$ cat src/rtl/bridge_pkg.sv
// Shared types and AXI constants for the SRAM-like to AXI4 bridge.
package bridge_pkg;

  typedef enum logic [2:0] {
    ST_IDLE    = 3'd0,
    ST_RD_ADDR = 3'd1,
    ST_RD_DATA = 3'd2,
    ST_WR      = 3'd3,
    ST_WR_RESP = 3'd4
  } state_t;

  localparam logic [2:0] AXI_SIZE_4B    = 3'b010;
  localparam logic [1:0] AXI_BURST_INCR = 2'b01;
  localparam logic [1:0] AXI_RESP_OKAY  = 2'b00;

endpackage

$ cat src/rtl/sramlike_arbiter.sv
// Fixed-priority grant between the instruction and data SRAM-like ports.
module sramlike_arbiter #(
  parameter logic DATA_PRIORITY = 1'b1
) (
  input  logic [3:0] inst_cen,
  input  logic [3:0] data_cen,
  output logic       grant,
  output logic       owner
);

  logic inst_req_s;
  logic data_req_s;

  assign inst_req_s = |inst_cen;
  assign data_req_s = |data_cen;
  assign grant      = inst_req_s | data_req_s;

  // owner: 1 selects the data port, 0 the instruction port
  always_comb begin
    owner = 1'b0;
    if (inst_req_s && data_req_s) begin
      owner = DATA_PRIORITY;
    end else if (data_req_s) begin
      owner = 1'b1;
    end else begin
      owner = 1'b0;
    end
  end

endmodule

$ cat src/rtl/sramlike_axi_bridge.sv
// Bridges the core's instruction and data SRAM-like ports onto one
// single-beat AXI4 master, one transaction outstanding at a time.
module sramlike_axi_bridge
  import bridge_pkg::*;
#(
  parameter logic       DATA_PRIORITY = 1'b1,
  parameter logic [3:0] AXI_ID        = 4'd0
) (
  input  logic        clock,
  input  logic        reset,
  input  logic [3:0]  inst_sram_cen,
  input  logic        inst_sram_wr,
  input  logic [31:0] inst_sram_addr,
  input  logic [31:0] inst_sram_wdata,
  output logic        inst_sram_ack,
  output logic        inst_sram_rrdy,
  output logic [31:0] inst_sram_rdata,
  input  logic [3:0]  data_sram_cen,
  input  logic        data_sram_wr,
  input  logic [31:0] data_sram_addr,
  input  logic [31:0] data_sram_wdata,
  output logic        data_sram_ack,
  output logic        data_sram_rrdy,
  output logic [31:0] data_sram_rdata,
  output logic [3:0]  m_axi_awid,
  output logic [31:0] m_axi_awaddr,
  output logic [7:0]  m_axi_awlen,
  output logic [2:0]  m_axi_awsize,
  output logic [1:0]  m_axi_awburst,
  output logic        m_axi_awvalid,
  input  logic        m_axi_awready,
  output logic [31:0] m_axi_wdata,
  output logic [3:0]  m_axi_wstrb,
  output logic        m_axi_wlast,
  output logic        m_axi_wvalid,
  input  logic        m_axi_wready,
  input  logic        m_axi_bvalid,
  output logic        m_axi_bready,
  input  logic [1:0]  m_axi_bresp,
  output logic [3:0]  m_axi_arid,
  output logic [31:0] m_axi_araddr,
  output logic [7:0]  m_axi_arlen,
  output logic [2:0]  m_axi_arsize,
  output logic [1:0]  m_axi_arburst,
  output logic        m_axi_arvalid,
  input  logic        m_axi_arready,
  input  logic        m_axi_rvalid,
  output logic        m_axi_rready,
  input  logic [31:0] m_axi_rdata,
  input  logic [1:0]  m_axi_rresp,
  input  logic        m_axi_rlast,
  output logic        bus_err
);

  state_t      state_r, state_s;
  logic        owner_r;
  logic [31:0] addr_r;
  logic [31:0] wdata_r;
  logic [3:0]  wstrb_r;
  logic        aw_done_r;
  logic        w_done_r;
  logic        bus_err_r;
  logic [31:0] inst_rdata_r;
  logic [31:0] data_rdata_r;

  logic        grant_s;
  logic        owner_s;
  logic        req_wr_s;
  logic [31:0] req_addr_s;
  logic [31:0] req_wdata_s;
  logic [3:0]  req_cen_s;
  logic        aw_hs_s;
  logic        w_hs_s;
  logic        rd_done_s;
  logic        wr_done_s;
  logic        unused_rlast_s;

  assign unused_rlast_s = m_axi_rlast;

  sramlike_arbiter #(
    .DATA_PRIORITY (DATA_PRIORITY)
  ) u_arbiter (
    .inst_cen (inst_sram_cen),
    .data_cen (data_sram_cen),
    .grant    (grant_s),
    .owner    (owner_s)
  );

  // Request fields of whichever port the arbiter picked
  always_comb begin
    req_wr_s    = 1'b0;
    req_addr_s  = 32'd0;
    req_wdata_s = 32'd0;
    req_cen_s   = 4'd0;
    if (owner_s) begin
      req_wr_s    = data_sram_wr;
      req_addr_s  = data_sram_addr;
      req_wdata_s = data_sram_wdata;
      req_cen_s   = data_sram_cen;
    end else begin
      req_wr_s    = inst_sram_wr;
      req_addr_s  = inst_sram_addr;
      req_wdata_s = inst_sram_wdata;
      req_cen_s   = inst_sram_cen;
    end
  end

  assign m_axi_arvalid = (state_r == ST_RD_ADDR);
  assign m_axi_rready  = (state_r == ST_RD_DATA);
  assign m_axi_awvalid = (state_r == ST_WR) && !aw_done_r;
  assign m_axi_wvalid  = (state_r == ST_WR) && !w_done_r;
  assign m_axi_wlast   = m_axi_wvalid;
  assign m_axi_bready  = (state_r == ST_WR_RESP);

  assign aw_hs_s   = m_axi_awvalid && m_axi_awready;
  assign w_hs_s    = m_axi_wvalid && m_axi_wready;
  assign rd_done_s = m_axi_rready && m_axi_rvalid;
  assign wr_done_s = m_axi_bready && m_axi_bvalid;

  assign m_axi_awid    = AXI_ID;
  assign m_axi_arid    = AXI_ID;
  assign m_axi_awaddr  = addr_r;
  assign m_axi_araddr  = addr_r;
  assign m_axi_awlen   = 8'd0;
  assign m_axi_arlen   = 8'd0;
  assign m_axi_awsize  = AXI_SIZE_4B;
  assign m_axi_arsize  = AXI_SIZE_4B;
  assign m_axi_awburst = AXI_BURST_INCR;
  assign m_axi_arburst = AXI_BURST_INCR;
  assign m_axi_wdata   = wdata_r;
  assign m_axi_wstrb   = wstrb_r;
  assign bus_err       = bus_err_r;

  // Next-state logic for the single-outstanding transaction FSM
  always_comb begin
    state_s = state_r;
    case (state_r)
      ST_IDLE: begin
        if (grant_s) begin
          state_s = req_wr_s ? ST_WR : ST_RD_ADDR;
        end else begin
          state_s = ST_IDLE;
        end
      end
      ST_RD_ADDR: begin
        if (m_axi_arready) begin
          state_s = ST_RD_DATA;
        end else begin
          state_s = ST_RD_ADDR;
        end
      end
      ST_RD_DATA: begin
        if (m_axi_rvalid) begin
          state_s = ST_IDLE;
        end else begin
          state_s = ST_RD_DATA;
        end
      end
      ST_WR: begin
        if ((aw_done_r || aw_hs_s) && (w_done_r || w_hs_s)) begin
          state_s = ST_WR_RESP;
        end else begin
          state_s = ST_WR;
        end
      end
      ST_WR_RESP: begin
        if (m_axi_bvalid) begin
          state_s = ST_IDLE;
        end else begin
          state_s = ST_WR_RESP;
        end
      end
      default: state_s = ST_IDLE;
    endcase
  end

  // FSM state register
  always_ff @(posedge clock or posedge reset) begin
    if (reset) begin
      state_r <= ST_IDLE;
    end else begin
      state_r <= state_s;
    end
  end

  // Request latch on grant and per-channel write progress
  always_ff @(posedge clock or posedge reset) begin
    if (reset) begin
      owner_r   <= 1'b0;
      addr_r    <= 32'd0;
      wdata_r   <= 32'd0;
      wstrb_r   <= 4'd0;
      aw_done_r <= 1'b0;
      w_done_r  <= 1'b0;
    end else if (state_r == ST_IDLE && grant_s) begin
      owner_r   <= owner_s;
      addr_r    <= req_addr_s;
      wdata_r   <= req_wdata_s;
      wstrb_r   <= req_cen_s;
      aw_done_r <= 1'b0;
      w_done_r  <= 1'b0;
    end else if (state_r == ST_WR) begin
      aw_done_r <= aw_done_r | aw_hs_s;
      w_done_r  <= w_done_r | w_hs_s;
    end
  end

  // Sticky error flag and last-read data held per port
  always_ff @(posedge clock or posedge reset) begin
    if (reset) begin
      bus_err_r    <= 1'b0;
      inst_rdata_r <= 32'd0;
      data_rdata_r <= 32'd0;
    end else begin
      if ((rd_done_s && m_axi_rresp != AXI_RESP_OKAY) ||
          (wr_done_s && m_axi_bresp != AXI_RESP_OKAY)) begin
        bus_err_r <= 1'b1;
      end
      if (rd_done_s && !owner_r) begin
        inst_rdata_r <= m_axi_rdata;
      end
      if (rd_done_s && owner_r) begin
        data_rdata_r <= m_axi_rdata;
      end
    end
  end

  // Port-side handshakes; rdata passes the beat through in its rrdy cycle
  always_comb begin
    inst_sram_ack   = (state_r == ST_IDLE) && grant_s && !owner_s && !reset;
    data_sram_ack   = (state_r == ST_IDLE) && grant_s && owner_s && !reset;
    inst_sram_rrdy  = (rd_done_s || wr_done_s) && !owner_r;
    data_sram_rrdy  = (rd_done_s || wr_done_s) && owner_r;
    inst_sram_rdata = inst_rdata_r;
    data_sram_rdata = data_rdata_r;
    if (rd_done_s && !owner_r) begin
      inst_sram_rdata = m_axi_rdata;
    end else begin
      inst_sram_rdata = inst_rdata_r;
    end
    if (rd_done_s && owner_r) begin
      data_sram_rdata = m_axi_rdata;
    end else begin
      data_sram_rdata = data_rdata_r;
    end
  end

endmodule

$ cat config.mk
export PLATFORM = asap7
export DESIGN_NAME = sramlike_axi_bridge
export DESIGN_NICKNAME = d
export VERILOG_FILES = /design/src/rtl/bridge_pkg.sv /design/src/rtl/sramlike_arbiter.sv /design/src/rtl/sramlike_axi_bridge.sv
export SDC_FILE = /design/constraint.sdc
export NUM_CORES = 1
export LEC_CHECK = 0
export BUFFER_PORTS_ARGS = -buffer_cell BUFx2_ASAP7_75t_R
export CORE_MARGIN = 2.5
export CORE_UTILIZATION = 45
export CORNER = TC
export DETAILED_ROUTE_END_ITERATION = 7
export PLACE_DENSITY = 0.86
export SLEW_MARGIN = 0
export SYNTH_ARGS = -nofsm -noshare
export SYNTH_HDL_FRONTEND = slang
export SYNTH_HIERARCHICAL = 1
export SYNTH_MINIMUM_KEEP_SIZE = 0
export SYNTH_SLANG_ARGS = --single-unit
$ cat constraint.sdc
# times in ps, capacitances in fF
create_clock -name clock -period 970 [get_ports clock]
set_clock_uncertainty 15 [all_clocks]
set_input_delay 97 -clock clock [delete_from_list [all_inputs] [get_ports clock]]
set_output_delay 97 -clock clock [all_outputs]
set_load 1 [all_outputs]
== Word level (Yosys, flattened, before mapping) ==
Index checks and enable logic that the tools add are counted.
Operators by class
  eq/ne operators: 4
  muxes and demuxes: 19
  bitwise gates (word level): 3
  reduce and logical (&&, ||, !) cells: 34
Operators by type and width (count)
  $mux W32: 4
  $logic_and A1 B1 Y1: 19
  $pmux W3 S5: 1
  $mux W2: 4
  $reduce_or A4 Y1: 2
  $mux W1: 7
  $eq A3 B2 Y1 const B: 2
  $mux W3: 2
  $reduce_bool A2 Y1: 3
  $logic_not A1 Y1: 5
  $logic_or A1 B1 Y1: 4
  $mux W4: 1
  $eq A3 B1 Y1 const B: 1
  $eq A3 B3 Y1 const B: 1
  $logic_not A3 Y1: 1
  $or A1 B1 Y1: 3
Word-level totals
  register bits after elaboration: 139
  input bits: 182
  output and inout bits: 209
  word-level logic and storage cells: 70

== Longest topological paths before layout ==
Gate-level depths: netlist of run 1.
  depth after elaboration: 7
  depth in mapped cells: 8
  gate-level depth less buffers: 6

== By module ==
Netlist of run 1, hierarchy kept.
Modules (own cells, without submodules)
  sramlike_axi_bridge: times used 1, cells each 776, area each 107.309 um2, sequential area each 52.692 um2
  sramlike_arbiter: times used 1, cells each 2, area each 0.219 um2, sequential area each 0.000 um2

== Worst setup path after synthesis of run 1 ==
Ideal clock, no wire load.
  path type: input -> output
  start point: input port reset
  end point: output port data_sram_ack
  arrival: 604.9 ps
  data required time: 858.0 ps
  path slack: 253.1 ps
  stages: 2
  path buffers: 0
  path through: INVx1 AND3x1
On the way
  word-level cells in the longest chain between the ends: 2
RTL lines
  start, declared: RTL line sramlike_axi_bridge.sv:10  | input logic reset,
  $logic_not A1 Y1: RTL line sramlike_axi_bridge.sv:231  | data_sram_ack = (state_r == ST_IDLE) && grant_s && owner_s && !reset;
  $logic_and A1 B1 Y1: RTL line sramlike_axi_bridge.sv:231
  end, declared: RTL line sramlike_axi_bridge.sv:22  | output logic data_sram_ack,
Every way passes these cells.

== Final worst setup path of run 1 ==
  start point: register state_r[1]
  end point: output port inst_sram_rdata[0]
On the way
  word-level cells in the longest chain between the ends: 4
RTL lines
  start, declared: RTL line sramlike_axi_bridge.sv:55  | state_t state_r, state_s;
  start signal, assigned: RTL line sramlike_axi_bridge.sv:182  | state_r <= state_s;
  $eq A3 B2 Y1: RTL line sramlike_axi_bridge.sv:109  | assign m_axi_rready = (state_r == ST_RD_DATA);
  $logic_and A1 B1 Y1: RTL line sramlike_axi_bridge.sv:117  | assign rd_done_s = m_axi_rready && m_axi_rvalid;
  $logic_and A1 B1 Y1: RTL line sramlike_axi_bridge.sv:236  | if (rd_done_s && !owner_r) begin
  $mux W32
  end, declared: RTL line sramlike_axi_bridge.sv:17  | output logic [31:0] inst_sram_rdata,
Every way passes these cells.

==> results of run 1 <==
-- layout make-up --
cell class	count	area [um2]	share of cell area
tie	173	7.57	0.0545
sequential	139	52.7	0.380
timing repair buffer	360	26.3	0.190
tap	112	3.27	0.0235
multi-input combinational	373	37.4	0.269
clock inverter	9	0.773	0.00557
clock buffer	21	4.02	0.0290
inverter	152	6.77	0.0487
-- logic make-up (layout without fill, tap and decap cells) --
kind of cell | after synthesis | count (layout) | share of synthesized area
other cells | 2 | 173 | 0.000814
simple gates | 161 | 161 | 0.133
flops | 139 | 139 | 0.490
compound gates | 212 | 212 | 0.215
buf+inv | 264 | 542 | 0.162
-- metal layers --
| layer | vias to the layer above | share of wire |
|---|---|---|
| M1 | 3087 | - |
| M2 | 4323 | 0.29 |
| M3 | 781 | 0.39 |
| M4 | 184 | 0.23 |
| M5 | 2 | 0.089 |
| M6 | 0 | 0.00093 |
| M7 | - | 0 |
-- power groups by stage --
| stage | clock network [mW] | logic [mW] | registers [mW] |
|---|---|---|---|
| finish | 0.158 | 0.442 | 0.350 |
| global route | 0.165 | 0.471 | 0.355 |
| CTS | 0.160 | 0.448 | 0.351 |
| detailed placement | 0 | 0.448 | 0.354 |
| global placement | 0 | 0.441 | 0.353 |
| floorplan | 0 | 0.321 | 0.349 |
-- registers in the layout, indices dropped and copies added, names as in the netlist --
register      cells
aw_done_r         1
owner_r           1
state_r           3
data_rdata_r     32
m_axi_araddr     32
bus_err           1
m_axi_wdata      32
inst_rdata_r     32
w_done_r          1
m_axi_wstrb       4
-- stage by stage --
step	area, um2	setup slack [ps]
finish	139	421
detailed placement	134	439
global route	139	412
global placement	134	444
CTS	139	436
floorplan	115	253
-- worst max-delay path by stage --
stage	startpoint	endpoint
floorplan	reset	data_sram_ack
global placement	data_sram_cen[1]	inst_sram_ack
detailed placement	data_sram_cen[1]	inst_sram_ack
CTS	state_r[1]	inst_sram_rdata[18]
global route	state_r[1]	inst_sram_rdata[0]
finish	state_r[1]	inst_sram_rdata[0]
-- cell usage after synthesis (all sizes together) --
| master | instances |
|---|---|
| OR2 | 1 |
| AO22 | 1 |
| NOR2 | 63 |
| OR3 | 4 |
| AO21 | 65 |
| DFFASRHQN | 139 |
| INV | 152 |
| AND4 | 2 |
| NAND2 | 72 |
| OA211 | 69 |
| AND3 | 7 |
| OR4 | 2 |
| OA21 | 4 |
| OAI22 | 1 |
| AND2 | 9 |
| TIEHI | 1 |
| AOI21 | 71 |
| TIELO | 1 |
| OR5 | 1 |
| BUF | 112 |
| AO221 | 1 |
-- critical path, delay by kind of cell (launching register included) --
kind / cells / cell delay [ps]
and+or+nand+nor: 2 / 71
AOI/OAI and AO/OA: 1 / 34
DFF: 1 / 77
buffers and inverters: 3 / 120
==> run metrics, run 1 <==
status finished clean; Core Rows 56; max_slew headroom 0.220; DR vias/cell 6.26; CTS Buffer Depth 2; WL M3 1240 um; Psw 0.344 mW; FMAX 1.82 GHz; Final Core Density 0.596; Critical Path Fanout Max 64; clock share of power 0.166; Final setup violation count 0; GR Util M3 0.147; DP Wirelength 2660 um; Avg WL per Cell 2.40 um; RSZ-0062 raised after global routing no; # nets final 1398; Inserted Diodes 0; buffers added on ports 355; Seq/Total Area, Yosys 0.490; initial cell density of the core 0.462; Reg2Reg Depth 4; Req. time, crit path 858 ps; Clock Latency Late Sink 82 ps; vias 8377; Crit path largest cell delay 77 ps; dpl cells 1309; DRT iter0 DRCs 165; root buffer cell BUFx4; CTS tree done; Slew Limit Fails 0; max cap viols 0; Num Clock Sinks 139; hold_buf cts 0; Yosys reg bits 139; kind of end point of the critical path output pin; hold depth 2; synthesized cell area 108 um2; setup TNS 0 ps; CTS buffer count 17; FF-to-FF End m_axi_araddr[6]; # fillers 1176; Core ar. 233 um2; DIE WIDTH 20.5 um; fraction of layout cells with a size suffix above 1 0.405; Slew @ Worst Pin 250 ps; drt first pass iters 4; GRT M4 Usage 0.0952; Post-Route WL 3220 um; M2 usage 0.160; Antenna Nets Post-Route 0; HP Class input port to register; Worst Setup Start Kind register; Avg Inst Size Synth 0.138 um2; period utilization 0.566; clk slew on worst S/H paths 14 ps; share of the synthesized area in the top cell type 0.490; Area Overhead vs Synth 29.1%; final hold slack 12.1 ps; Arr. time, crit path 437 ps; Hold EP state_r[2]; hold wc startpoint m_axi_bvalid; most frequent cells in the layout 356 x BUFx2, 148 x INVx1, 143 x TIEHIx1, 139 x DFFASRHQNx1, 72 x NAND2x1; Sw Ratio 0.363; drc violations 0; first-pass GRT wire length 4560 um; Post-CTS Setup Bufs 0; Overflow after GRT 0; PostCTS Resize Cnt 0; post-layout power 0.950 mW; cell count after synthesis 778; I/O pin count 391; Reg2Reg Setup Slack 556 ps; largest net degree at the start of global routing 106; VDD IR max 2.11 mV; vias in the first global route 7717; top post-synthesis cells by area DFFASRHQNx1 49%, AOI21x1 7.7%, OA211x2 7.5%; GRT Util Overall 0.0892; PwrDens 6850 nW/um2; Crit-path slowest cell DFFASRHQNx1; M2 WL 938 um; die area 419 um2; internal power 0.606 mW; Ys Warns 33; H-tree Lvls 4; Pleak 95.1 nW; Crit Path Class register to output pin; M4 WL 745 um; commonest non-fill, non-tap cell in the layout BUFx2; global placer's final weighted congestion 0.571; gr busiest metal M2; Hold Vio Cnt, Final 0; cell taking the most area after synthesis DFFASRHQNx1; Post-Layout Cell Count 1339; worst-path cell chain INVx2, AND4x2, BUFx3, NOR2x1, AO21x2, BUFx2; FF-to-FF Start state_r[1]; Flop pwr share 0.369; Comb pwr share 0.465; fin crit period 549 ps; Die Y 20.5 um; Yosys cell types 28
No activity file was read; power rests on OpenSTA's default activity.
==> run 2: changes to the inputs <==
- ABC_AREA: not set -> 1
- PLACE_DENSITY: 0.86 -> 0.85
- clock period: 970 -> 530 ps (I/O delays scaled with it)
==> run metrics, run 2 <==
status finished clean; hold wc startpoint m_axi_arready; synth cell count leaders 177 x INVx1, 139 x DFFASRHQNx1, 136 x AO21x1, 132 x OAI21x1, 97 x BUFx2; PostCTS Resize Cnt 0; share of the synthesized area in the top cell type 0.461; DIE WIDTH 20.9 um; Post-Route WL 3700 um; Core ar. 249 um2; setup TNS 0 ps; HP Class input port to register; GRT Util Overall 0.0997; CTS buffer count 17; cell count after synthesis 890; DRT iter0 DRCs 181; hold depth 5; Req. time, crit path 462 ps; final hold slack 3.21 ps; Final Core Density 0.638; most frequent cells in the layout 498 x BUFx2, 174 x INVx1, 143 x TIEHIx1, 139 x DFFASRHQNx1, 136 x AO21x1; synthesized cell area 114 um2; Hold Vio Cnt, Final 0; first-pass GRT wire length 5440 um; cell taking the most area after synthesis DFFASRHQNx1; Hold EP state_r[0]; Placed Instance Area 143 um2; initial cell density of the core 0.460; vias 9804; I/O pin count 391; commonest non-fill, non-tap cell in the layout BUFx2; global placer's final weighted congestion 0.575; Area Overhead vs Synth 38.7%; FF-to-FF End state_r[1]; FMAX 2.07 GHz; fraction of layout cells with a size suffix above 1 0.423; Avg Inst Size Synth 0.128 um2; buffers added on ports 355; post-layout power 1.78 mW; Num Clock Sinks 139; Core Rows 58; drt first pass iters 4; Post-synth ARST share 1.00; Inserted Diodes 0; H-tree Lvls 4; Antenna Nets Post-Route 0; Yosys reg bits 139; WL M3 1590 um; Worst Setup Start Kind register; most instantiated library cell after synthesis INVx1; top post-synthesis cells by area DFFASRHQNx1 46%, OAI21x1 13%, AO21x1 10%; Slew @ Worst Pin 226 ps; fin crit period 484 ps; highest metal used M5; max cap viols 0; Main synth FF type DFFASRHQNx1; VDD IR max 4.75 mV; FF-to-FF Start state_r[1]; Finished Cell Area 159 um2; M4 WL 754 um; M2 WL 1090 um; Ys Warns 33; Crit-path slowest cell DFFASRHQNx1; PwrDens 11200 nW/um2; Final setup violation count 0; Slew Limit Fails 0; CP dominant cell by count NAND2x2; Yosys cell types 24; die area 438 um2; # nets final 1652; largest net degree at the start of global routing 92; drc violations 0; Avg WL per Cell 2.31 um; max_slew headroom 0.293; dpl ws 144 ps; Overflow after GRT 0; Clock Latency Late Sink 83 ps; CTS Buffer Depth 2; kind of end point of the critical path output pin; Pleak 108 nW; vias in the first global route 9392; Die Y 20.9 um; DP Wirelength 2800 um; Crit Path Class register to output pin; RSZ-0062 raised after global routing no; Critical Path Fanout Max 32; Arr. time, crit path 416 ps; DR vias/cell 6.13; Seq/Total Area, Yosys 0.461; root buffer cell BUFx4; Post-Layout Cell Count 1599; Reg2Reg Depth 6; setup ws final 46.3 ps; dpl cells 1424; clk slew on worst S/H paths 15 ps; period utilization 0.913; Crit path largest cell delay 84 ps; Reg2Reg Setup Slack 182 ps; CTS tree done; worst-path cell chain NAND2x2, NOR2x2, NAND2x2, INVx2, NAND2x2, OAI21x1, BUFx2
==> run 2: where the power goes <==
part / internal, mW / switching (mW)
Clock: 0.179 / 0.134
Sequential: 0.495 / 0.0838
Combinational: 0.392 / 0.496
Total: 1.07 / 0.714
==> run 2: layer usage <==
layer  vias up  track usage
M1        3654            -
M2        5094        0.185
M3         862        0.184
M4         194       0.0861
M5           0       0.0401
M6           0            0
M7           -            0
==> run 2: layout make-up <==
cell class	instances	area [um2]
fill	1149	90.0
sequential	139	52.7
multi-input combinational	453	44.4
timing repair buffer	507	37.2
inverter	179	7.93
tie	173	7.57
clock buffer	22	4.36
tap	116	3.38
clock inverter	10	1.14
==> run 2: repair_timing <==
action,in CTS,in global routing
setup buffers,0,0
hold endpoints to repair,157,0
hold buffers,143,0
==> run 2: cell families after synthesis <==
kind of cell	after synthesis	share of synthesized area
buf+inv	296	0.150
simple gates	177	0.142
other cells	2	0.000765
compound gates	276	0.246
flops	139	0.461
==> run 2: worst max-delay path by stage <==
stage                           to  startpoint  cells after the start  slack [ps]
2_1_floorplan        data_sram_ack       reset                      2         146
3_3_place_gp   inst_sram_rdata[27]  state_r[0]                      7         147
3_5_place_dp   data_sram_rdata[17]  state_r[0]                      7         144
4_1_cts        data_sram_rdata[17]  state_r[0]                      7          53
5_1_grt         inst_sram_rdata[7]  state_r[0]                      7          29
6_report       inst_sram_rdata[19]  state_r[0]                      7          46
==> run 2: worst max-delay path: cells and delay by family, from the launching register on <==
family	cells	cell delay [ps]
flip-flops	1	84
AO/OA/AOI/OAI	1	32
buffers and inverters	2	47
AND/OR/NAND/NOR	4	151
==> run 3: changes to the inputs <==
- ABC_AREA: 1 -> not set
- CORE_UTILIZATION: 45 -> 49
- PLACE_DENSITY: 0.85 -> 0.82
==> run metrics, run 3 (synthesis gave the netlist of run 1 again) <==
FMAX 2.06 GHz; root buffer cell BUFx4; M4 WL 767 um; Inserted Diodes 0; Antenna Nets Post-Route 0; Slew Limit Fails 0; PwrDens 11900 nW/um2; CTS tree done; final hold slack -1.89 ps; most frequent cells in the layout 566 x BUFx2, 148 x INVx1, 143 x TIEHIx1, 139 x DFFASRHQNx1, 72 x NAND2x1; Hold Vio Cnt, Final 4; CTS buffer count 17; fin crit period 485 ps; vias 9709; first-pass GRT wire length 5110 um; WL M3 1480 um; drc violations 0; buffers added on ports 355; # fillers 935; CTS Buffer Depth 2; Final Core Density 0.723; Overflow after GRT 0; die area 393 um2; # nets final 1612; I/O pin count 391; largest net degree at the start of global routing 140; RSZ-0062 raised after global routing no; Arr. time, crit path 417 ps; failing checks hold timing; initial cell density of the core 0.500; DIE WIDTH 19.8 um; commonest non-fill, non-tap cell in the layout BUFx2; Post-CTS Setup Bufs 0; Clock Latency Late Sink 83 ps; clk slew on worst S/H paths 16 ps; Critical Path Fanout Max 48; Req. time, crit path 462 ps; H-tree Lvls 4; drt first pass iters 4; HP Class input port to asynchronous set/reset pin; DR vias/cell 6.26; Area Overhead vs Synth 44.5%; Avg WL per Cell 2.28 um; GRT Util Overall 0.105; Final setup violation count 0; Pleak 114 nW; M2 WL 997 um; Slew @ Worst Pin 309 ps; fraction of layout cells with a size suffix above 1 0.494; Core ar. 215 um2; max_slew headroom 0.0336; setup TNS 0 ps; Num Clock Sinks 139; Post-Route WL 3530 um; Crit Path Class register to output pin; vias in the first global route 9045; VDD IR max 4.68 mV; Die Y 19.8 um; Core Rows 54; Worst Setup Start Kind register; DP Wirelength 2590 um; status finished with violations; DRT iter0 DRCs 392; kind of end point of the critical path output pin; global placer's final weighted congestion 0.569; max cap viols 0; period utilization 0.916
==> run 3: critical path, cell delays in order, from the launching register on <==
cell and delay, ps:
DFFASRHQNx1 78, INVx2 29, AND4x2 76, BUFx10 48, NOR2x1 22, AO21x2 30, BUFx2 22
==> run 3: layout make-up <==
class	count	area, um2	area share
clock buffer	22	4.36	0.0281
sequential	139	52.7	0.339
clock inverter	10	1.14	0.00732
multi-input combinational	373	37.4	0.240
tap	108	3.15	0.0203
inverter	152	6.77	0.0435
timing repair buffer	574	42.4	0.273
tie	173	7.57	0.0487
==> run 3: path summary, 6_finish.rpt <==
path	from	end	slack (ps)	cells past startpoint
worst max-delay path	state_r[1]	data_sram_rdata[28]	45	6
worst min-delay path	reset	m_axi_wdata[13]	-2	3
worst max register to register	state_r[2]	m_axi_araddr[13]	172	5
min in group clock	m_axi_rdata[17]	inst_rdata_r[17]	6	5
worst min register to register	m_axi_araddr[0]	m_axi_araddr[0]	42	1
max in group asynchronous	reset	m_axi_araddr[13]	393	3
==> run 3: repair_timing <==
action	CTS	global route
hold buffers	208	3
endpoints found under the hold margin	135	2
resized for setup	0	0
==> run 3: per-layer routing <==
layer  vias up  share of wire  global-route usage
M3         988           0.42               0.186
M1        3517              -                   -
M2        4993           0.28               0.194
M4         207           0.22              0.0966
M7           -              0                   0
M5           2          0.083              0.0493
M6           2              0                   0
==> run 3: power by group <==
part | switching (mW) | internal, mW | total, mW | leakage, nW
combinational | 0.435 | 0.459 | 0.894 | 80.7
clock | 0.134 | 0.179 | 0.313 | 7.61
sequential | 0.101 | 0.544 | 0.645 | 25.7
==> run 3: through the flow <==
stage	std cells	worst slack, ps	power [mW]	cell area, um2
after floorplan	949	136	1.22	115
after global placement	1308	111	1.45	135
after detailed placement	1308	111	1.47	135
after CTS	1548	60.7	1.85	155
after global routing	1551	32.0	1.92	155
final	1551	44.6	1.85	155
